This run uses the ASAP7 PDK with modified .lib files. The gates' delay, capacitance and power values were changed, so the results differ from those of the original ASAP7. The other PDK files (.lef, .gds, wire RC) are unchanged.

## src/rtl/alu_seq.sv

```systemverilog
// Sequential ALU: single-cycle pass/add/sub/logic ops and a WIDTH-step
// shift-add multiplier, with registered result, flag and zero outputs.
module alu_seq #(
    parameter int WIDTH = 6
) (
    input  logic             clk,
    input  logic             rst_n,
    input  logic             start,
    input  logic [2:0]       op,
    input  logic [WIDTH-1:0] a,
    input  logic [WIDTH-1:0] b,
    output logic             busy,
    output logic             done,
    output logic [WIDTH-1:0] result,
    output logic             flag,
    output logic             zero
);

    localparam int CW = $clog2(WIDTH) + 1;

    typedef enum logic [1:0] {
        IDLE = 2'd0,
        EXEC = 2'd1,
        MUL  = 2'd2
    } state_t;

    state_t             state_q, state_d;
    logic [2:0]         op_q, op_d;
    logic [WIDTH-1:0]   a_q, a_d;
    logic [WIDTH-1:0]   b_q, b_d;
    logic [2*WIDTH-1:0] acc_q, acc_d;
    logic [CW-1:0]      cnt_q, cnt_d;
    logic [WIDTH-1:0]   result_q, result_d;
    logic               flag_q, flag_d;
    logic               zero_q, zero_d;
    logic               done_q, done_d;

    logic [WIDTH:0]     sum;
    logic [WIDTH:0]     diff;
    logic [WIDTH:0]     step;
    logic [2*WIDTH-1:0] acc_step;
    logic [WIDTH-1:0]   alu_res;
    logic               alu_flag;

    // Single-cycle datapath on the latched operands
    always_comb begin
        sum      = {1'b0, a_q} + {1'b0, b_q};
        diff     = {1'b0, a_q} - {1'b0, b_q};
        alu_res  = '0;
        alu_flag = 1'b0;
        case (op_q)
            3'b000: alu_res = a_q;
            3'b001: alu_res = b_q;
            3'b010: begin
                alu_res  = sum[WIDTH-1:0];
                alu_flag = sum[WIDTH];
            end
            3'b011: begin
                alu_res  = diff[WIDTH-1:0];
                alu_flag = diff[WIDTH];
            end
            3'b100: alu_res = a_q & b_q;
            3'b101: alu_res = a_q | b_q;
            3'b110: alu_res = a_q ^ b_q;
            default: alu_res = '0;
        endcase
    end

    // One shift-add step: add multiplicand into the high half when the
    // current multiplier LSB is set, then shift the whole accumulator right.
    always_comb begin
        step     = {1'b0, acc_q[2*WIDTH-1:WIDTH]}
                 + (acc_q[0] ? {1'b0, a_q} : '0);
        acc_step = {step, acc_q[WIDTH-1:1]};
    end

    always_comb begin
        state_d  = state_q;
        op_d     = op_q;
        a_d      = a_q;
        b_d      = b_q;
        acc_d    = acc_q;
        cnt_d    = cnt_q;
        result_d = result_q;
        flag_d   = flag_q;
        zero_d   = zero_q;
        done_d   = 1'b0;
        case (state_q)
            IDLE: begin
                if (start) begin
                    a_d   = a;
                    b_d   = b;
                    op_d  = op;
                    cnt_d = '0;
                    if (op == 3'b111) begin
                        acc_d   = {{WIDTH{1'b0}}, b};
                        state_d = MUL;
                    end else begin
                        state_d = EXEC;
                    end
                end
            end
            EXEC: begin
                result_d = alu_res;
                flag_d   = alu_flag;
                zero_d   = (alu_res == '0);
                done_d   = 1'b1;
                state_d  = IDLE;
            end
            MUL: begin
                acc_d = acc_step;
                cnt_d = cnt_q + CW'(1);
                if (cnt_q == CW'(WIDTH - 1)) begin
                    result_d = acc_step[WIDTH-1:0];
                    flag_d   = |acc_step[2*WIDTH-1:WIDTH];
                    zero_d   = (acc_step[WIDTH-1:0] == '0);
                    done_d   = 1'b1;
                    state_d  = IDLE;
                end
            end
            default: state_d = IDLE;
        endcase
    end

    always_ff @(posedge clk or negedge rst_n) begin
        if (!rst_n) begin
            state_q  <= IDLE;
            op_q     <= '0;
            a_q      <= '0;
            b_q      <= '0;
            acc_q    <= '0;
            cnt_q    <= '0;
            result_q <= '0;
            flag_q   <= 1'b0;
            zero_q   <= 1'b1;
            done_q   <= 1'b0;
        end else begin
            state_q  <= state_d;
            op_q     <= op_d;
            a_q      <= a_d;
            b_q      <= b_d;
            acc_q    <= acc_d;
            cnt_q    <= cnt_d;
            result_q <= result_d;
            flag_q   <= flag_d;
            zero_q   <= zero_d;
            done_q   <= done_d;
        end
    end

    assign busy   = (state_q == EXEC) || (state_q == MUL);
    assign done   = done_q;
    assign result = result_q;
    assign flag   = flag_q;
    assign zero   = zero_q;

endmodule

```

## config.mk

```make
export PLATFORM = asap7
export DESIGN_NAME = alu_seq
export DESIGN_NICKNAME = d
export VERILOG_FILES = /design/src/rtl/alu_seq.sv
export SDC_FILE = /design/constraint.sdc
export NUM_CORES = 1
export LEC_CHECK = 0
export BC_NLDM_LIB_FILES = /design/modified/asap7sc7p5t_AO_RVT_FF_nldm_211120.lib /design/modified/asap7sc7p5t_INVBUF_RVT_FF_nldm_220122.lib /design/modified/asap7sc7p5t_OA_RVT_FF_nldm_211120.lib /design/modified/asap7sc7p5t_SIMPLE_RVT_FF_nldm_211120.lib /design/modified/asap7sc7p5t_SEQ_RVT_FF_nldm_220123.lib
export BUFFER_PORTS_ARGS = -buffer_cell BUFx2_ASAP7_75t_R
export CORE_UTILIZATION = 30
export CORNER = BC
export DETAILED_ROUTE_END_ITERATION = 8
export GPL_ROUTABILITY_DRIVEN = 0
export SETUP_SLACK_MARGIN = 20.0
export SLEW_MARGIN = 20
export SYNTH_ARGS = -nofsm -noshare
export SYNTH_HDL_FRONTEND = slang
export SYNTH_SLANG_ARGS = --single-unit
```

## constraint.sdc

```tcl
# times in ps, capacitances in fF
create_clock -name clk -period 871 [get_ports clk]
set_input_delay 87.1 -clock clk [delete_from_list [all_inputs] [get_ports clk]]
set_output_delay 87.1 -clock clk [all_outputs]
set_load 1 [all_outputs]
```

## asap7_excerpts/config.mk

```make
# Some lines of asap7/config.mk
# A value set with ?= is a default, which the design's own settings replace.
export DONT_USE_CELLS          = *x1p*_ASAP7* *xp*_ASAP7*
export DONT_USE_CELLS          += SDF* ICG*
export PLACE_DENSITY ?= 0.60
export MIN_ROUTING_LAYER       ?= M2
export MIN_CLK_ROUTING_LAYER   ?= M4
export MAX_ROUTING_LAYER       ?= M7
```

## asap7_excerpts/tech.lef

```lef
# Some lines of asap7/lef/asap7_tech_1x_201209.lef
LAYER M1
  TYPE ROUTING ;
  DIRECTION VERTICAL ;
  PITCH 0.036 ;
  WIDTH 0.018 ;
END M1
LAYER M2
  TYPE ROUTING ;
  DIRECTION HORIZONTAL ;
  WIDTH 0.018 ;
  PITCH 0.045 0.036 ;
END M2
LAYER M3
  TYPE ROUTING ;
  DIRECTION VERTICAL ;
  PITCH 0.036 ;
  WIDTH 0.018 ;
END M3
LAYER M4
  TYPE ROUTING ;
  DIRECTION HORIZONTAL ;
  PITCH 0.048 ;
  WIDTH 0.024 ;
END M4
LAYER M5
  TYPE ROUTING ;
  DIRECTION VERTICAL ;
  PITCH 0.048 ;
  WIDTH 0.024 ;
END M5
LAYER M6
  TYPE ROUTING ;
  DIRECTION HORIZONTAL ;
  PITCH 0.064 ;
  WIDTH 0.032 ;
END M6
LAYER M7
  TYPE ROUTING ;
  DIRECTION VERTICAL ;
  PITCH 0.064 ;
  WIDTH 0.032 ;
  TYPE ROUTING ;
  DIRECTION VERTICAL ;
END M7
# Some lines of asap7/lef/asap7sc7p5t_28_R_1x_220121a.lef
SITE asap7sc7p5t
  CLASS CORE ;
  SIZE 0.054 BY 0.270 ;
END asap7sc7p5t
```

## asap7_excerpts/setRC.tcl

```tcl
# Some lines of asap7/setRC.tcl
# kohm/um and fF/um, for estimates until the routed wires are extracted.
set_layer_rc -layer M2 -resistance 4.62311E-02 -capacitance 1.84542E-01
set_layer_rc -layer M3 -resistance 3.63251E-02 -capacitance 1.53955E-01
set_layer_rc -layer M4 -resistance 2.03083E-02 -capacitance 1.89434E-01
set_layer_rc -layer M5 -resistance 1.93005E-02 -capacitance 1.71593E-01
set_layer_rc -layer M6 -resistance 1.18619E-02 -capacitance 1.76146E-01
set_layer_rc -layer M7 -resistance 1.25311E-02 -capacitance 1.47030E-01
set_wire_rc -signal -resistance 3.23151E-02 -capacitance 1.73323E-01
set_wire_rc -clock -resistance 5.13971E-02 -capacitance 1.44549E-01
```

## asap7_excerpts/modified/cells.lib

```liberty
/* modified .lib: these are not the original PDK's values */
/* An excerpt, not the whole library; the values are the modified ones that the flow read. Cells:
   for some kinds of gate, the type with the most instances after synthesis of run 1. It also covers
   part of the worst setup path after synthesis of run 1. Delay tables are given for some arcs of
   that path, cut to the rows and columns near its slews and loads. Where several tables fit an
   arc's edges, the slowest sets its delay; tables that set no delay on this path are left out. The
   other tables are samples, cut to their first index points. All files have the units and
   conditions of the first. Other cells, attributes and tables are omitted. */
/* /design/modified/asap7sc7p5t_AO_RVT_FF_nldm_211120.lib (modified) */
library (asap7sc7p5t_AO_RVT_FF_nldm_211120) {
  delay_model : table_lookup;
  capacitive_load_unit (1,ff);
  leakage_power_unit : "1pW";
  time_unit : "1ps";
  voltage_unit : "1V";
  nom_voltage : 0.77;
  lu_table_template (delay_template_7x7_x1) {
    variable_1 : input_net_transition;
    variable_2 : total_output_net_capacitance;
  }
  power_lut_template (power_template_7x7_x1) {
    variable_1 : input_transition_time;
    variable_2 : total_output_net_capacitance;
  }
  cell (AO21x1_ASAP7_75t_R) {
    area : 0.08748;
    leakage_power () {
      value : 98.4181;
    }
    pin (Y) {
      direction : output;
      function : "(A1 * A2) + (B)";
      timing () {
        related_pin : "A2";
        timing_sense : positive_unate;
        timing_type : combinational;
        cell_fall (delay_template_7x7_x1) {
          index_1 ("40, 80");
          index_2 ("0.72, 1.44, 2.88");
          values ( \
            "37.048, 40.9951, 47.7022", \
            "46.3871, 50.5176, 57.453" \
          );
        }
      }
      internal_power () {
        related_pin : "B";
        when : "(!A1 * !A2)";
        rise_power (power_template_7x7_x1) {
          index_1 ("5, 10, 20");
          index_2 ("0.72, 1.44, 2.88");
          values ( \
            "0.115844, 0.121293, 0.12602", \
            "0.110281, 0.114766, 0.119658", \
            "0.107024, 0.111089, 0.116256" \
          );
        }
      }
    }
    pin (A1) {
      direction : input;
      capacitance : 0.570407;
    }
    pin (A2) {
      direction : input;
      capacitance : 0.583439;
    }
    pin (B) {
      direction : input;
      capacitance : 0.583706;
    }
  }
}
/* /design/modified/asap7sc7p5t_INVBUF_RVT_FF_nldm_220122.lib (modified) */
library (asap7sc7p5t_INVBUF_RVT_FF_nldm_211120) {
  lu_table_template (delay_template_7x7_x1) {
    variable_1 : input_net_transition;
    variable_2 : total_output_net_capacitance;
  }
  cell (BUFx2_ASAP7_75t_R) {
    area : 0.0729;
    leakage_power () {
      value : 64.3642;
    }
    pin (Y) {
      direction : output;
      function : "A";
      timing () {
        related_pin : "A";
        timing_sense : positive_unate;
        timing_type : combinational;
        cell_fall (delay_template_7x7_x1) {
          index_1 ("5, 10, 20");
          index_2 ("5.76, 11.52");
          values ( \
            "30.8794, 41.9172", \
            "33.4398, 44.4742", \
            "38.4276, 49.3949" \
          );
        }
      }
    }
    pin (A) {
      direction : input;
      capacitance : 0.536649;
    }
  }
  cell (INVx1_ASAP7_75t_R) {
    area : 0.04374;
    leakage_power () {
      value : 21.2005;
    }
    pin (Y) {
      direction : output;
      function : "!A";
      timing () {
        related_pin : "A";
        timing_sense : negative_unate;
        timing_type : combinational;
        cell_rise (delay_template_7x7_x1) {
          index_1 ("10, 20");
          index_2 ("0.72, 1.44, 2.88, 5.76");
          values ( \
            "11.5729, 15.3517, 22.0294, 35.3286", \
            "15.2011, 20.2206, 28.13, 41.4363" \
          );
        }
      }
    }
    pin (A) {
      direction : input;
      capacitance : 0.731576;
    }
  }
}
/* /design/modified/asap7sc7p5t_OA_RVT_FF_nldm_211120.lib (modified) */
library (asap7sc7p5t_OA_RVT_FF_nldm_211120) {
  lu_table_template (delay_template_7x7_x1) {
    variable_1 : input_net_transition;
    variable_2 : total_output_net_capacitance;
  }
  cell (OA21x2_ASAP7_75t_R) {
    area : 0.10206;
    leakage_power () {
      value : 136.152;
    }
    pin (Y) {
      direction : output;
      function : "(A1 * B) + (A2 * B)";
    }
    pin (A1) {
      direction : input;
      capacitance : 0.60599;
    }
    pin (A2) {
      direction : input;
      capacitance : 0.63552;
    }
    pin (B) {
      direction : input;
      capacitance : 0.623595;
    }
  }
  cell (OAI21x1_ASAP7_75t_R) {
    area : 0.11664;
    pin (Y) {
      direction : output;
      function : "(!A1 * !A2) + (!B)";
      timing () {
        related_pin : "B";
        timing_sense : negative_unate;
        timing_type : combinational;
        when : "(!A1 * A2)";
        cell_fall (delay_template_7x7_x1) {
          index_1 ("10, 20, 40");
          index_2 ("0.72, 1.44, 2.88");
          values ( \
            "14.2449, 17.1421, 22.5048", \
            "17.696, 21.4822, 27.8771", \
            "22.1525, 27.0955, 35.4235" \
          );
        }
      }
    }
    pin (A1) {
      direction : input;
      capacitance : 1.21443;
    }
    pin (A2) {
      direction : input;
      capacitance : 1.05734;
    }
    pin (B) {
      direction : input;
      capacitance : 1.35131;
    }
  }
}
/* /design/modified/asap7sc7p5t_SIMPLE_RVT_FF_nldm_211120.lib (modified) */
library (asap7sc7p5t_SIMPLE_RVT_FF_nldm_250407) {
  lu_table_template (delay_template_7x7) {
    variable_1 : input_net_transition;
    variable_2 : total_output_net_capacitance;
  }
  power_lut_template (power_template_7x7) {
    variable_1 : input_transition_time;
    variable_2 : total_output_net_capacitance;
  }
  cell (AND2x2_ASAP7_75t_R) {
    area : 0.08748;
    cell_leakage_power : 119.72;
    leakage_power () {
      value : 119.72;
    }
    pin (Y) {
      direction : output;
      function : "(A * B)";
    }
    pin (A) {
      direction : input;
      capacitance : 0.537251;
    }
    pin (B) {
      direction : input;
      capacitance : 0.54816;
    }
  }
  cell (AND5x1_ASAP7_75t_R) {
    area : 0.11664;
    pin (Y) {
      direction : output;
      function : "(A * B * C * D * E)";
      timing () {
        related_pin : "C";
        timing_sense : positive_unate;
        timing_type : combinational;
        cell_rise (delay_template_7x7) {
          index_1 ("10, 20");
          index_2 ("5.76, 11.52");
          values ( \
            "70.7505, 97.0195", \
            "73.3265, 99.5833" \
          );
        }
      }
    }
    pin (A) {
      direction : input;
      capacitance : 0.537492;
    }
    pin (B) {
      direction : input;
      capacitance : 0.494987;
    }
    pin (C) {
      direction : input;
      capacitance : 0.493645;
    }
    pin (D) {
      direction : input;
      capacitance : 0.493339;
    }
    pin (E) {
      direction : input;
      capacitance : 0.532385;
    }
  }
  cell (FAx1_ASAP7_75t_R) {
    area : 0.20412;
    cell_leakage_power : 167.244;
    leakage_power () {
      value : 167.244;
    }
    pin (CON) {
      direction : output;
      function : "(!A * !B) + (!A * !CI) + (!B * !CI)";
      timing () {
        related_pin : "CI";
        timing_sense : negative_unate;
        timing_type : combinational;
        when : "(A * !B)";
        cell_fall (delay_template_7x7) {
          index_1 ("20, 40, 80");
          index_2 ("2.88, 5.76, 11.52");
          values ( \
            "23.5197, 34.8676, 57.3915", \
            "29.2497, 40.781, 63.3103", \
            "37.3438, 51.7491, 75.2442" \
          );
        }
      }
    }
    pin (SN) {
      direction : output;
      function : "(A * B * !CI) + (A * !B * CI) + (!A * B * CI) + (!A * !B * !CI)";
    }
    pin (A) {
      direction : input;
      capacitance : 1.69592;
    }
    pin (B) {
      direction : input;
      capacitance : 1.86084;
    }
    pin (CI) {
      direction : input;
      capacitance : 1.37057;
    }
  }
  cell (NAND2x1_ASAP7_75t_R) {
    area : 0.08748;
    cell_leakage_power : 81.7855;
    leakage_power () {
      value : 81.7855;
    }
    pin (Y) {
      direction : output;
      function : "(!A) + (!B)";
      timing () {
        related_pin : "A";
        timing_sense : negative_unate;
        timing_type : combinational;
        cell_rise (delay_template_7x7) {
          index_1 ("5, 10, 20");
          index_2 ("0.72, 1.44");
          values ( \
            "13.1834, 16.5872", \
            "15.9698, 19.3939", \
            "20.9003, 24.9745" \
          );
        }
      }
    }
    pin (A) {
      direction : input;
      capacitance : 0.820025;
    }
    pin (B) {
      direction : input;
      capacitance : 0.821218;
    }
  }
  cell (NOR2x1_ASAP7_75t_R) {
    area : 0.08748;
    cell_leakage_power : 58.2586;
    leakage_power () {
      value : 58.2586;
    }
    pin (Y) {
      direction : output;
      function : "(!A * !B)";
      timing () {
        related_pin : "A";
        timing_sense : negative_unate;
        timing_type : combinational;
        cell_rise (delay_template_7x7) {
          index_1 ("5, 10");
          index_2 ("0.72, 1.44, 2.88");
          values ( \
            "11.9441, 15.2695, 21.7737", \
            "14.0895, 17.5211, 24.0578" \
          );
        }
      }
      internal_power () {
        related_pin : "B";
        rise_power (power_template_7x7) {
          index_1 ("5, 10");
          index_2 ("0.72, 1.44, 2.88");
          values ( \
            "0.460394, 0.471034, 0.479591", \
            "0.448564, 0.457388, 0.469016" \
          );
        }
      }
    }
    pin (A) {
      direction : input;
      capacitance : 0.860658;
    }
    pin (B) {
      direction : input;
      capacitance : 0.87231;
    }
  }
  cell (OR3x1_ASAP7_75t_R) {
    area : 0.08748;
    cell_leakage_power : 93.9206;
    leakage_power () {
      value : 93.9206;
    }
    pin (Y) {
      direction : output;
      function : "(A) + (B) + (C)";
      timing () {
        related_pin : "C";
        timing_sense : positive_unate;
        timing_type : combinational;
        cell_rise (delay_template_7x7) {
          index_1 ("10, 20, 40");
          index_2 ("0.72, 1.44");
          values ( \
            "21.4715, 25.1174", \
            "25.499, 29.196", \
            "30.7949, 34.4741" \
          );
        }
      }
    }
    pin (A) {
      direction : input;
      capacitance : 0.503345;
    }
    pin (B) {
      direction : input;
      capacitance : 0.472154;
    }
    pin (C) {
      direction : input;
      capacitance : 0.497626;
    }
  }
  cell (TIEHIx1_ASAP7_75t_R) {
    area : 0.04374;
    cell_leakage_power : 0.56215;
    leakage_power () {
      value : 0.56215;
    }
    pin (H) {
      direction : output;
      function : "1";
    }
  }
  cell (XNOR2x2_ASAP7_75t_R) {
    area : 0.16038;
    cell_leakage_power : 103.425;
    leakage_power () {
      value : 103.425;
    }
    pin (Y) {
      direction : output;
      function : "(A * B) + (!A * !B)";
      timing () {
        related_pin : "A";
        timing_sense : non_unate;
        timing_type : combinational;
        cell_rise (delay_template_7x7) {
          index_1 ("5, 10");
          index_2 ("1.44, 2.88, 5.76");
          values ( \
            "22.6015, 25.0729, 29.5101", \
            "23.8609, 26.3382, 30.7709" \
          );
        }
      }
    }
    pin (A) {
      direction : input;
      capacitance : 1.07142;
    }
    pin (B) {
      direction : input;
      capacitance : 1.0042;
    }
  }
}
/* /design/modified/asap7sc7p5t_SEQ_RVT_FF_nldm_220123.lib (modified) */
library (asap7sc7p5t_SEQ_RVT_FF_nldm_220123) {
  lu_table_template (delay_template_7x7) {
    variable_1 : input_net_transition;
    variable_2 : total_output_net_capacitance;
  }
  power_lut_template (passive_power_template_7x1) {
    variable_1 : input_transition_time;
  }
  cell (DFFASRHQNx1_ASAP7_75t_R) {
    area : 0.37908;
    leakage_power () {
      value : 204.018;
    }
    pin (QN) {
      direction : output;
      function : "IQN";
      timing () {
        related_pin : "CLK";
        timing_sense : non_unate;
        timing_type : rising_edge;
        cell_fall (delay_template_7x7) {
          index_1 ("5, 10, 20");
          index_2 ("0.72, 1.44");
          values ( \
            "42.0008, 46.5068", \
            "43.7628, 48.2746", \
            "46.9853, 51.49" \
          );
        }
      }
    }
    pin (CLK) {
      direction : input;
      capacitance : 0.568562;
      internal_power () {
        when : "(!D * !RESETN * !SETN * !QN)";
        rise_power (passive_power_template_7x1) {
          index_1 ("5, 10, 20");
          values ( \
            "0.19401, 0.191203, 0.188484" \
          );
        }
      }
    }
    pin (D) {
      direction : input;
      capacitance : 0.704475;
    }
    pin (RESETN) {
      direction : input;
      capacitance : 0.907287;
    }
    pin (SETN) {
      direction : input;
      capacitance : 1.31584;
    }
    ff (IQN,IQNN) {
      clear : "!SETN";
      clocked_on : "CLK";
      next_state : "!D";
      preset : "!RESETN";
    }
  }
}
```

# results with the modified .lib
After elaboration in Yosys (flattened, before gate mapping)
Index checks and enable logic that the tools add are counted.
Operators by class
  add/sub/neg operators: 4
  multipliers: 0
  div/mod/pow operators: 0
  $lt $le $gt $ge: 0
  eq/ne operators: 13
  shifts and indexed selects: 0
  muxes and demuxes: 20
  bitwise logic cells: 3
  reductions and logical operators: 13
Operator list (count)
  6-bit case mux with 7 select lines: 1
  12-bit two-way mux: 2
  12-bit case mux with 2 select lines: 1
  6-bit by 6-bit adder with 7-bit output: 2
  3-bit equality test, second input constant: 4
  6-bit logical NOT: 2
  6-bit two-way mux: 2
  6-bit case mux with 2 select lines: 1
  1-bit case mux with 2 select lines: 4
  4-bit case mux with 2 select lines: 1
  2-bit AND reduction: 4
  6-bit by 6-bit subtractor with 7-bit output: 1
  6-bit bitwise AND: 1
  3-bit by 2-bit equality test with 1-bit output, second input constant: 2
  2-bit two-way mux: 3
  2-bit != test, second input constant: 3
  6-bit OR: 1
  6-bit OR reduction: 1
  6-bit bitwise XOR: 1
  4-bit by 1-bit adder with 4-bit output, second input constant: 1
  4-bit by 3-bit equality test with 1-bit output, second input constant: 1
  4-bit two-way mux: 1
  2-bit case mux with 2 select lines: 1
  2-bit nonzero test: 2
  8 further kinds: 10
Word-level totals
  bits in registers: 42
  bits in latches: 0
  bits in writable memories: 0
  bits in read-only memories: 0
  bits of input ports: 18
  output and inout port bits: 10
  logic and storage cells: 63
  memories: 0

Depth between registers and ports, before layout
Gate-level depths: netlist of run 1.
  depth after elaboration: 5
  gate-level depth with buffers: 14
  depth with buffers taken out: 14

Least setup slack after synthesis of run 1
Ideal clock, no wire load.
  path type: register -> register
  start: register acc_q[0]
  end: register flag_q (netlist: flag)
  setup time: 9.8 ps
  data arrival time: 522.9 ps
  data required time: 861.2 ps
  slack: 338.3 ps
  stages on the path, launching flop included: 15
  buffers on the path: 1
  period minus slack after synthesis: 532.7 ps
  cell sequence: DFFASRHQNx1 BUFx2 OR3x1 INVx1 FAx1 AO21x1 OA211x2 OA21x2 OA21x2 FAx1 OR4x1 INVx1 AND5x1 OR3x1 OAI21x1
On the way
  word-level cells in the longest chain between the ends: 5
RTL lines
  start, declared: RTL line 31  | logic [2*WIDTH-1:0] acc_q, acc_d;
  start signal, assigned: RTL line 131  | acc_q <= '0;
  start signal, assigned: RTL line 142  | acc_q <= acc_d;
  6-bit two-way mux: RTL line 73  | + (acc_q[0] ? {1'b0, a_q} : '0);
  6-bit by 6-bit adder with 7-bit output: RTL line 73
  6-bit OR reduction: RTL line 115  | flag_d = |acc_step[2*WIDTH-1:WIDTH];
  1-bit two-way mux: RTL line 113  | if (cnt_q == CW'(WIDTH - 1)) begin
  1-bit case mux with 2 select lines: RTL line 88  | case (state_q)
  end signal, assigned: RTL line 145  | flag_q <= flag_d;
  end, declared: RTL line 34  | logic flag_q, flag_d;
Every way passes these cells. The select of a mux whose other input is x is not followed.
A chain may end at the register's enable or synchronous reset.

Worst setup path in the final report of run 1
Same ends and word-level chain as after synthesis.

The excerpt's cells in the synthesized netlist of run 1
Instances and area
  INVx1: count 43, area of all instances 1.881 um^2
  DFFASRHQNx1: count 42, area of all instances 15.921 um^2
  AO21x1: count 38, area of all instances 3.324 um^2
  NOR2x1: count 30, area of all instances 2.624 um^2
  BUFx2: count 19, area of all instances 1.385 um^2
  AND2x2: count 16, area of all instances 1.400 um^2
  OA21x2: count 15, area of all instances 1.531 um^2
  NAND2x1: count 15, area of all instances 1.312 um^2
  OR3x1: count 15, area of all instances 1.312 um^2
  XNOR2x2: count 10, area of all instances 1.604 um^2
  FAx1: count 7, area of all instances 1.429 um^2
  OAI21x1: count 4, area of all instances 0.467 um^2
  AND5x1: count 2, area of all instances 0.233 um^2
  TIEHIx1: count 1, area of all instances 0.044 um^2
  types not in the excerpt (22): count 88, area of all instances 11.110 um^2
  all cells: count 345, area of all instances 45.577 um^2

Cell delays on the worst setup path before layout of run 1
Ideal clock, no wire load.
Start of the path
  path type: register -> register
  launch clock arrival: 0.0 ps
Arcs
  DFFASRHQNx1: arc CLK to QN, edge in and out rise to fall, input transition 0.0 ps, fanout 1, load 0.54 fF, arc delay 39.1 ps, arrival at the output 39.1 ps
  BUFx2: arc A to Y, edge in and out fall to fall, input transition 15.1 ps, fanout 9, load 6.34 fF, arc delay 37.1 ps, arrival at the output 76.2 ps
  OR3x1: arc A to Y, edge in and out fall to fall, input transition 29.8 ps, fanout 1, load 0.73 fF, arc delay 42.1 ps, arrival at the output 118.3 ps
  INVx1: arc A to Y, edge in and out fall to rise, input transition 15.7 ps, fanout 3, load 3.03 fF, arc delay 26.2 ps, arrival at the output 144.4 ps
  FAx1: arc CI to CON, edge in and out rise to fall, input transition 37.2 ps, fanout 5, load 3.59 fF, arc delay 31.3 ps, arrival at the output 175.7 ps
  AO21x1: arc A2 to Y, edge in and out fall to fall, input transition 44.5 ps, fanout 1, load 0.42 fF, arc delay 36.5 ps, arrival at the output 212.2 ps
  OA211x2: arc B to Y, edge in and out fall to fall, input transition 11.8 ps, fanout 1, load 0.64 fF, arc delay 47.8 ps, arrival at the output 260.0 ps
  OA21x2: arc A2 to Y, edge in and out fall to fall, input transition 17.1 ps, fanout 1, load 0.64 fF, arc delay 34.9 ps, arrival at the output 294.8 ps
  OA21x2: arc A2 to Y, edge in and out fall to fall, input transition 12.1 ps, fanout 1, load 1.37 fF, arc delay 34.4 ps, arrival at the output 329.3 ps
  FAx1: arc CI to CON, edge in and out fall to rise, input transition 15.3 ps, fanout 2, load 2.32 fF, arc delay 24.1 ps, arrival at the output 353.4 ps
  FAx1: arc CON to SN, edge in and out rise to fall, input transition 42.1 ps, fanout 2, load 0.95 fF, arc delay 14.7 ps, arrival at the output 368.0 ps
  OR4x1: arc B to Y, edge in and out fall to fall, input transition 25.0 ps, fanout 1, load 0.73 fF, arc delay 48.2 ps, arrival at the output 416.2 ps
  INVx1: arc A to Y, edge in and out fall to rise, input transition 17.8 ps, fanout 1, load 0.49 fF, arc delay 12.9 ps, arrival at the output 429.1 ps
  AND5x1: arc C to Y, edge in and out rise to rise, input transition 14.8 ps, fanout 1, load 0.49 fF, arc delay 47.9 ps, arrival at the output 477.1 ps
  OR3x1: arc C to Y, edge in and out rise to rise, input transition 19.2 ps, fanout 1, load 1.35 fF, arc delay 28.4 ps, arrival at the output 505.5 ps
  OAI21x1: arc B to Y, edge in and out rise to fall, input transition 19.6 ps, fanout 1, load 0.70 fF, arc delay 17.5 ps, arrival at the output 522.9 ps
At the end point
  data arrival time: 522.9 ps
  data required time: 861.2 ps
  slack: 338.3 ps

# results with the modified .lib
==> results of run 1 <==
cells by family after synthesis:
group                    after synthesis  synth area share
buffers and inverters                 69            0.0915
AND/OR/NAND/NOR                      102             0.205
flip-flops                            42             0.349
AO/OA/AOI/OAI                        105             0.259
other                                  1          0.000960
adder cells (fa/ha/maj)               14            0.0515
XOR/XNOR                              12            0.0422
final cells by class:
class,instances,area (sq um)
fillers,708,98.1
multi-input cells,233,25.4
flip-flops and latches,42,15.9
well taps,90,2.62
repair buffers,29,2.14
inverters,43,1.88
tie cells,42,1.84
clock buffers,7,0.977
synth_stat cells, drive strengths merged, types with 3 or more instances:
cell type	n
AND2	16
AND3	9
AND5	3
AO21	39
AO22	4
AO32	4
AOI21	11
AOI211	5
BUF	26
DFFASRHQN	42
FA	7
INV	43
MAJ	7
NAND2	15
NOR2	30
OA21	15
OA211	9
OA222	3
OAI21	4
OAI22	8
OR2	7
OR3	15
OR4	4
XNOR2	10
power groups by stage:
stage | clock (uW) | sequential [uW] | combinational, uW
floorplan | 0 | 76.6 | 180
global placement | 0 | 99.4 | 180
detailed placement | 0 | 99.7 | 182
CTS | 46.4 | 98.8 | 182
global route | 48.7 | 101 | 192
finish | 45.4 | 98.8 | 181
routing by layer:
metal / routed length (microns) / GRT usage
M7: 0 / 0
M6: 0 / 0
M5: 16 / 0.0118
M4: 67 / 0.0159
M3: 455 / 0.111
M2: 416 / 0.141
through the flow:
step	utilization	area (sq um)	power, uW	hold WS [ps]
3_3_place_gp	0.335	49.8	279	50.9
3_5_place_dp	0.335	49.8	282	50.7
6_report	0.341	50.8	326	40.2
5_1_grt	0.341	50.8	342	36.8
2_1_floorplan	-	47.4	257	48.9
4_1_cts	0.341	50.8	327	39.1
registers in the layout (all words and copies together), names as in the netlist:
register	flops
acc_q	12
result	6
cnt_q	4
zero	1
state_q	2
done	1
op_q	3
a_q	6
b_q	6
flag	1
worst paths after layout:
check                         start  endpoint  slack [ps]  depth (start not counted)
min in group asynchronous     rst_n  cnt_q[0]          64                          2
min                            a[3]    a_q[3]          40                          2
max                        acc_q[0]      flag         317                         13
min reg2reg                    flag      flag          50                          1
max in group asynchronous     rst_n      zero         733                          2
max reg2reg                acc_q[0]      flag         317                         13
cell usage in the layout, fill, tap and decap left out, drive strengths merged, types with 5 or more instances in the layout:
cell type	count
OA211	9
BUF	36
DFFASRHQN	42
XNOR2	10
OR3	15
TIEHI	42
FA	7
AO21	39
AND3	9
AOI21	11
OA21	15
NOR2	30
MAJ	7
AOI211	5
OAI22	8
NAND2	15
INV	43
AND2	16
OR2	7
critical path, stage by stage, from the launching register on:
cell and delay [ps]:
DFFASRHQNx1 77, OR3x1 51, INVx1 28, FAx1 34, AO21x1 38, OA211x2 49
OA21x2 35, OA21x2 36, FAx1 41, OR4x1 50, INVx1 14, AND5x1 49
OR3x1 29, OAI21x1 18
==> impl_metrics.toml, run 1 <==
[power]
switchingPower_uw = 162
power.density_nw_per_um2 = 6410
power_leakage_uw = 0.0273
p_clk_frac = 0.139
ir_worst_vdd_mv = 1.09
comb_power_share = 0.557
p_int_uw = 163
p_seq_frac = 0.303
p_sw_frac = 0.499

[placed_design]
placed_cells = 479
hpwlAfterDp_microns = 718
place_ws_ps = 323
portBuffers = 27

[final_layout]
drive_gt1_frac = 0.278
finalNonFillerCells = 486
area.growth.synth_to_final_pct = 11.5
layout.nets = 421
antenna_cells = 0

[timing]
hold_violations = 0
finalSetupTns_ps = 0
period_minus_slack_ps = 554
rsz0062_at_grt = "no"
fmax_ghz = 1.81
fin_worst_skew_ps = 3.85
maxSlewHeadroom = 0.393
post-route-worst-setup-slack_ps = 317
setup_viol_count_final = 0
slew_viol_final = 0
period_share = 0.636
worstMarginPinSlew_ps = 194

[drt]
firstDrtPassIters = 4
drc = 0
ant_nets = 0
wl_microns = 955
wl_per_cell_microns = 1.97
viasPerCell = 6.63
dr.first_iter.drc_count = 68
vias = 3224

[setup_path]
critPathArrivalTime_ps = 620
end_kind = "register"
startpoint_type = "register"
worstPathMaxFanout = 9
crit_type = "reg -> reg"
cp.required_ps = 937

[yosys]
yosysWarnings = 1
netlist_area_sq_um = 45.6
syn_inst = 345
yosys.area.top_type_share = 0.349
yosys.area.top_type = "DFFASRHQNx1"
async_reset_ff_frac = 1.00
synth_area_leaders = "DFFASRHQNx1 (35%), AO21x1 (7.3%), NOR2x1 (5.8%)"
synth-seq-area-share = 0.349
synthFlopType = "DFFASRHQNx1"
yosys.cell_types.count = 36
ys_ff_latch = 42
avgSynthCellArea_sq_um = 0.132

[floorplan]
dieArea_sq_um = 205
die_x_microns = 14.3
dieHeight_microns = 14.3
start_util = 0.306
pin_count = 28
core_sq_um = 149
num_rows = 45

[clock_network]
cts_root_buf = "BUFx4"
cts_buffers = 5
clock-sinks = 42
cts-resized-gates = 0
clkLatencyLatePin_ps = 71
clk_path_buf_depth = 2
cts_tree = "done"
cts_max_level = 2
clkTransAtPathRegs_ps = 30
cts_setup_buffers = 0
cts_hold_buffers = 0

[min_path]
min_path_type = "in -> reg"

[global_routing]
grt_pass1_wl_microns = 1530
grt_pass1_vias = 2989
grt_util_all_layers = 0.0574
grt_max_degree = 43
grt_overflow = 0

[job]
maxCapViolCount = 0

[run_status]
outcome = "complete, no violations"
(Power assumes the default switching activity.)
==> inputs of run 2 (changes only) <==
Clock period 871 ps to 530 ps, I/O delays scaled along.
# results with the modified .lib
==> impl_metrics.toml, run 2 (synthesis gave the netlist of run 1 again) <==
[setup_path]
reg2reg_depth = 13
cp.required_ps = 599
startpoint_type = "register"
end_kind = "register"
worstPathMaxFanout = 8
crit_type = "reg -> reg"
critPathArrivalTime_ps = 567

[timing]
worstMarginPinSlew_ps = 144
finalSetupTns_ps = 0
period_minus_slack_ps = 498
rsz0062_at_grt = "no"
hold_ws_ps = -0.882
slew_viol_final = 0
maxSlewHeadroom = 0.551
fmax_ghz = 2.01
setup_viol_count_final = 0
hold_violations = 1
post-route-worst-setup-slack_ps = 32.4
fin_worst_skew_ps = 4.28
period_share = 0.939

[floorplan]
dieArea_sq_um = 205
pin_count = 28
start_util = 0.306
core_sq_um = 149
num_rows = 45
dieHeight_microns = 14.3
die_x_microns = 14.3

[placed_design]
portBuffers = 27
place_ws_ps = 15.5
placed_area_sq_um = 50.8
hpwlAfterDp_microns = 733

[final_layout]
registers.top_by_ff_count = "acc_q"
drive_gt1_frac = 0.312
final_cell_area_sq_um = 52.6
layout_common_cells = "INVx1 (42), DFFASRHQNx1 (42), TIEHIx1 (42)"
layout.nets = 438
seq_area_sq_um = 15.9
largest_reg_flops = 12
antenna_cells = 0
area.growth.synth_to_final_pct = 15.4
multi_input_comb_area_sq_um = 25.4
num-fill-cells = 740
final_util = 0.353

[clock_network]
cts_max_level = 2
cts_tree = "done"
cts_root_buf = "BUFx4"
clkLatencyLatePin_ps = 74
clk_path_buf_depth = 2
clkTransAtPathRegs_ps = 35
cts-resized-gates = 0
cts_buffers = 5
clock-sinks = 42

[drt]
ant_nets = 0
dr.first_iter.drc_count = 114
vias = 3266
wl_per_cell_microns = 1.89
drc = 0
wl_microns = 955
viasPerCell = 6.48
firstDrtPassIters = 3

[power]
p_clk_frac = 0.149
p_int_uw = 274
power_leakage_uw = 0.0284
power.density_nw_per_um2 = 10500
p_sw_frac = 0.504
p_seq_frac = 0.265
comb_power_share = 0.586
switchingPower_uw = 279
ir_worst_vdd_mv = 2.13

[job]
maxCapViolCount = 0

[global_routing]
grt_overflow = 0
grt_pass1_vias = 3014
grt_util_all_layers = 0.0585
grt_max_degree = 32
grt_pass1_wl_microns = 1540

[run_status]
outcome = "finished with violations"
violations = "hold timing"

[min_path]
min_path_type = "in -> async"
-- run 2: cell types whose count changed in the layout (fill, tap and decap cells not counted), sizes merged --
cell     change
CKINVDC      +1
BUF         +16
INV          +1
-- run 2: layer usage --
layer / vias up / wire length, microns / GRT usage
M4: 17 / 71 / 0.0170
M1: 1251 / - / -
M6: 0 / 0 / 0
M2: 1870 / 405 / 0.142
M5: 0 / 17 / 0.0124
M3: 128 / 461 / 0.114
M7: - / 0 / 0
-- run 2: critical path, stage by stage, from the launching register on --
cell and delay (ps):
DFFASRHQNx1 55, BUFx3 36, NOR2x1 25, FAx1 24, AO21x1 33, OA211x2 48
OA21x2 35, OA21x2 36, FAx1 41, OR4x1 49, INVx1 13, AND5x1 49
OR3x1 29, OAI21x1 18
-- run 2: cell type report --
cell class                 count  share of cell area
timing repair buffer          46              0.0682
clock inverter                 2             0.00832
tap                           90              0.0499
clock buffer                   6              0.0158
multi-input combinational    233               0.484
tie                           42              0.0349
inverter                      43              0.0361
sequential                    42               0.303
-- run 2: final timing paths --
check,slack [ps],start,end
setup / recovery,32,acc_q[0],flag
max in group asynchronous,424,rst_n,op_q[0]
hold reg to reg,50,flag,flag
hold / removal,-0.9,rst_n,cnt_q[2]
min in group clk,4,a[1],a_q[1]
setup reg to reg,32,acc_q[0],flag
-- run 2: power by group through the flow --
stage	registers [uW]	logic, uW	clock network, uW
after floorplan	126	297	0
after global placement	148	318	0
after detailed placement	148	321	0
after CTS	146	324	84.4
after global routing	150	342	87.7
final	146	324	82.6
-- run 2: through the flow --
stage / hold slack (ps) / total power (uW) / std cells
final: -0.882 / 553 / 504
after global routing: 0.310 / 580 / 504
after CTS: 0.456 / 554 / 500
after detailed placement: 51.5 / 469 / 490
after global placement: 50.8 / 466 / 490
after floorplan: 23.3 / 422 / 386
-- run 2: repair_timing --
item / 4_1_cts / 5_1_grt
hold buffers: 0 / 3
endpoints found under the setup margin: 1 / 1
hold endpoints to repair: 0 / 3
pin swaps: 1 / 0
setup buffers: 2 / 1
==> inputs of run 3 (changes only) <==
Settings changed: CTS_BUF_LIST from default to BUFx4_ASAP7_75t_R BUFx8_ASAP7_75t_R.
# results with the modified .lib
==> impl_metrics.toml, run 3 (synthesis gave the netlist of run 1 again) <==
[timing]
fin_worst_skew_ps = 4.26
hold_violations = 1
maxSlewHeadroom = 0.549
rsz0062_at_grt = "yes"
slew_viol_final = 0
finalSetupTns_ps = 0
post-route-worst-setup-slack_ps = 29.5
worstMarginPinSlew_ps = 144
period_minus_slack_ps = 501
setup_viol_count_final = 0
hold_ws_ps = -1.09
period_share = 0.944
fmax_ghz = 2.00

[setup_path]
end_kind = "register"
startpoint_type = "register"
reg2reg_depth = 13
worstPathMaxFanout = 8
cp.required_ps = 600
crit_type = "reg -> reg"
critPathArrivalTime_ps = 570

[final_layout]
layout.nets = 437
registers.top_by_ff_count = "acc_q"
antenna_cells = 0
layout_common_cells = "INVx1 (42), DFFASRHQNx1 (42), TIEHIx1 (42)"
final_util = 0.351
drive_gt1_frac = 0.310
area.growth.synth_to_final_pct = 14.7
largest_reg_flops = 12

[clock_network]
cts_root_buf = "BUFx4"
cts_tree = "done"
clkLatencyLatePin_ps = 74
cts_max_level = 2
clk_path_buf_depth = 2
clkTransAtPathRegs_ps = 35
cts_buffers = 5
clock-sinks = 42

[drt]
firstDrtPassIters = 4
wl_per_cell_microns = 1.91
wl_microns = 960
dr.first_iter.drc_count = 103
viasPerCell = 6.48
ant_nets = 0
drc = 0
vias = 3257

[placed_design]
place_ws_ps = 15.5
hpwlAfterDp_microns = 733
portBuffers = 27

[floorplan]
die_x_microns = 14.3
dieArea_sq_um = 205
core_sq_um = 149
start_util = 0.306
num_rows = 45
pin_count = 28
dieHeight_microns = 14.3

[min_path]
min_path_type = "in -> async"

[global_routing]
grt_pass1_wl_microns = 1540
grt_pass1_vias = 3017
grt_max_degree = 32
grt_overflow = 0
grt_util_all_layers = 0.0585

[run_status]
violations = "hold timing"
outcome = "finished with violations"

[job]
maxCapViolCount = 0

[power]
power_leakage_uw = 0.0281
power.density_nw_per_um2 = 10400
ir_worst_vdd_mv = 2.07
==> run 3: cell types whose count changed in the layout (fill, tap and decap cells not counted) <==
cell     delta
INVx3       +1
BUFx3       -1
BUFx16f     -1
BUFx2       -1
BUFx4f      +1
==> run 3: where the power goes <==
part	switching (uW)	total (uW)	leakage [uW]	internal [uW]
clock network	51.0	71.3	0.000431	20.2
registers	52.7	147	0.00508	94.1
logic	175	324	0.0226	150
total	278	542	0.0281	264
==> run 3: worst paths after layout <==
check                           startpoint  endpoint  slack (ps)
worst min register to register        flag      flag          50
max in group asynchronous            rst_n   op_q[0]         426
worst max register to register    acc_q[0]      flag          29
worst min-delay path                 rst_n  cnt_q[2]          -1
min in group clk                      a[2]    a_q[2]           4
worst max-delay path              acc_q[0]      flag          29
==> run 3: routing by layer <==
metal	up-vias	wire, microns	global-route usage
M7	-	0	0
M2	1839	404	0.141
M3	148	459	0.114
M1	1249	-	-
M4	21	76	0.0170
M6	0	0	0
M5	0	20	0.0124
==> run 3: worst max-delay path: stages, from the launching register on <==
cell and delay, ps:
DFFASRHQNx1 56, BUFx4f 34, NOR2x1 24, FAx1 27, AO21x1 35, OA211x2 48
OA21x2 35, OA21x2 36, FAx1 41, OR4x1 49, INVx1 13, AND5x1 49
OR3x1 29, OAI21x1 18
==> run 3: cell type report <==
cell class / count / area [sq um]
Clock buffer: 5 / 0.510
Sequential cell: 42 / 15.9
Inverter: 43 / 1.90
Fill cell: 735 / 96.7
Timing Repair Buffer: 45 / 3.54
Tie cell: 42 / 1.84
Multi-Input combinational cell: 233 / 25.4
Tap cell: 90 / 2.62
Clock inverter: 3 / 0.510
==> run 3: repair_timing <==
item,in CTS,in global routing
setup buffers,1,2
hold buffers,0,2
setup endpoints to repair,1,1
gates resized for setup,0,1
pin swaps,0,1
hold endpoints to repair,0,2
==> run 3: stage by stage <==
stage	power [uW]	cells	hold WS, ps	area (sq um)
3_3_place_gp	466	490	50.8	50.8
4_1_cts	543	499	1.05	51.9
6_report	542	503	-1.09	52.3
5_1_grt	569	503	0.00198	52.3
3_5_place_dp	469	490	51.5	50.8
2_1_floorplan	422	386	23.3	47.4
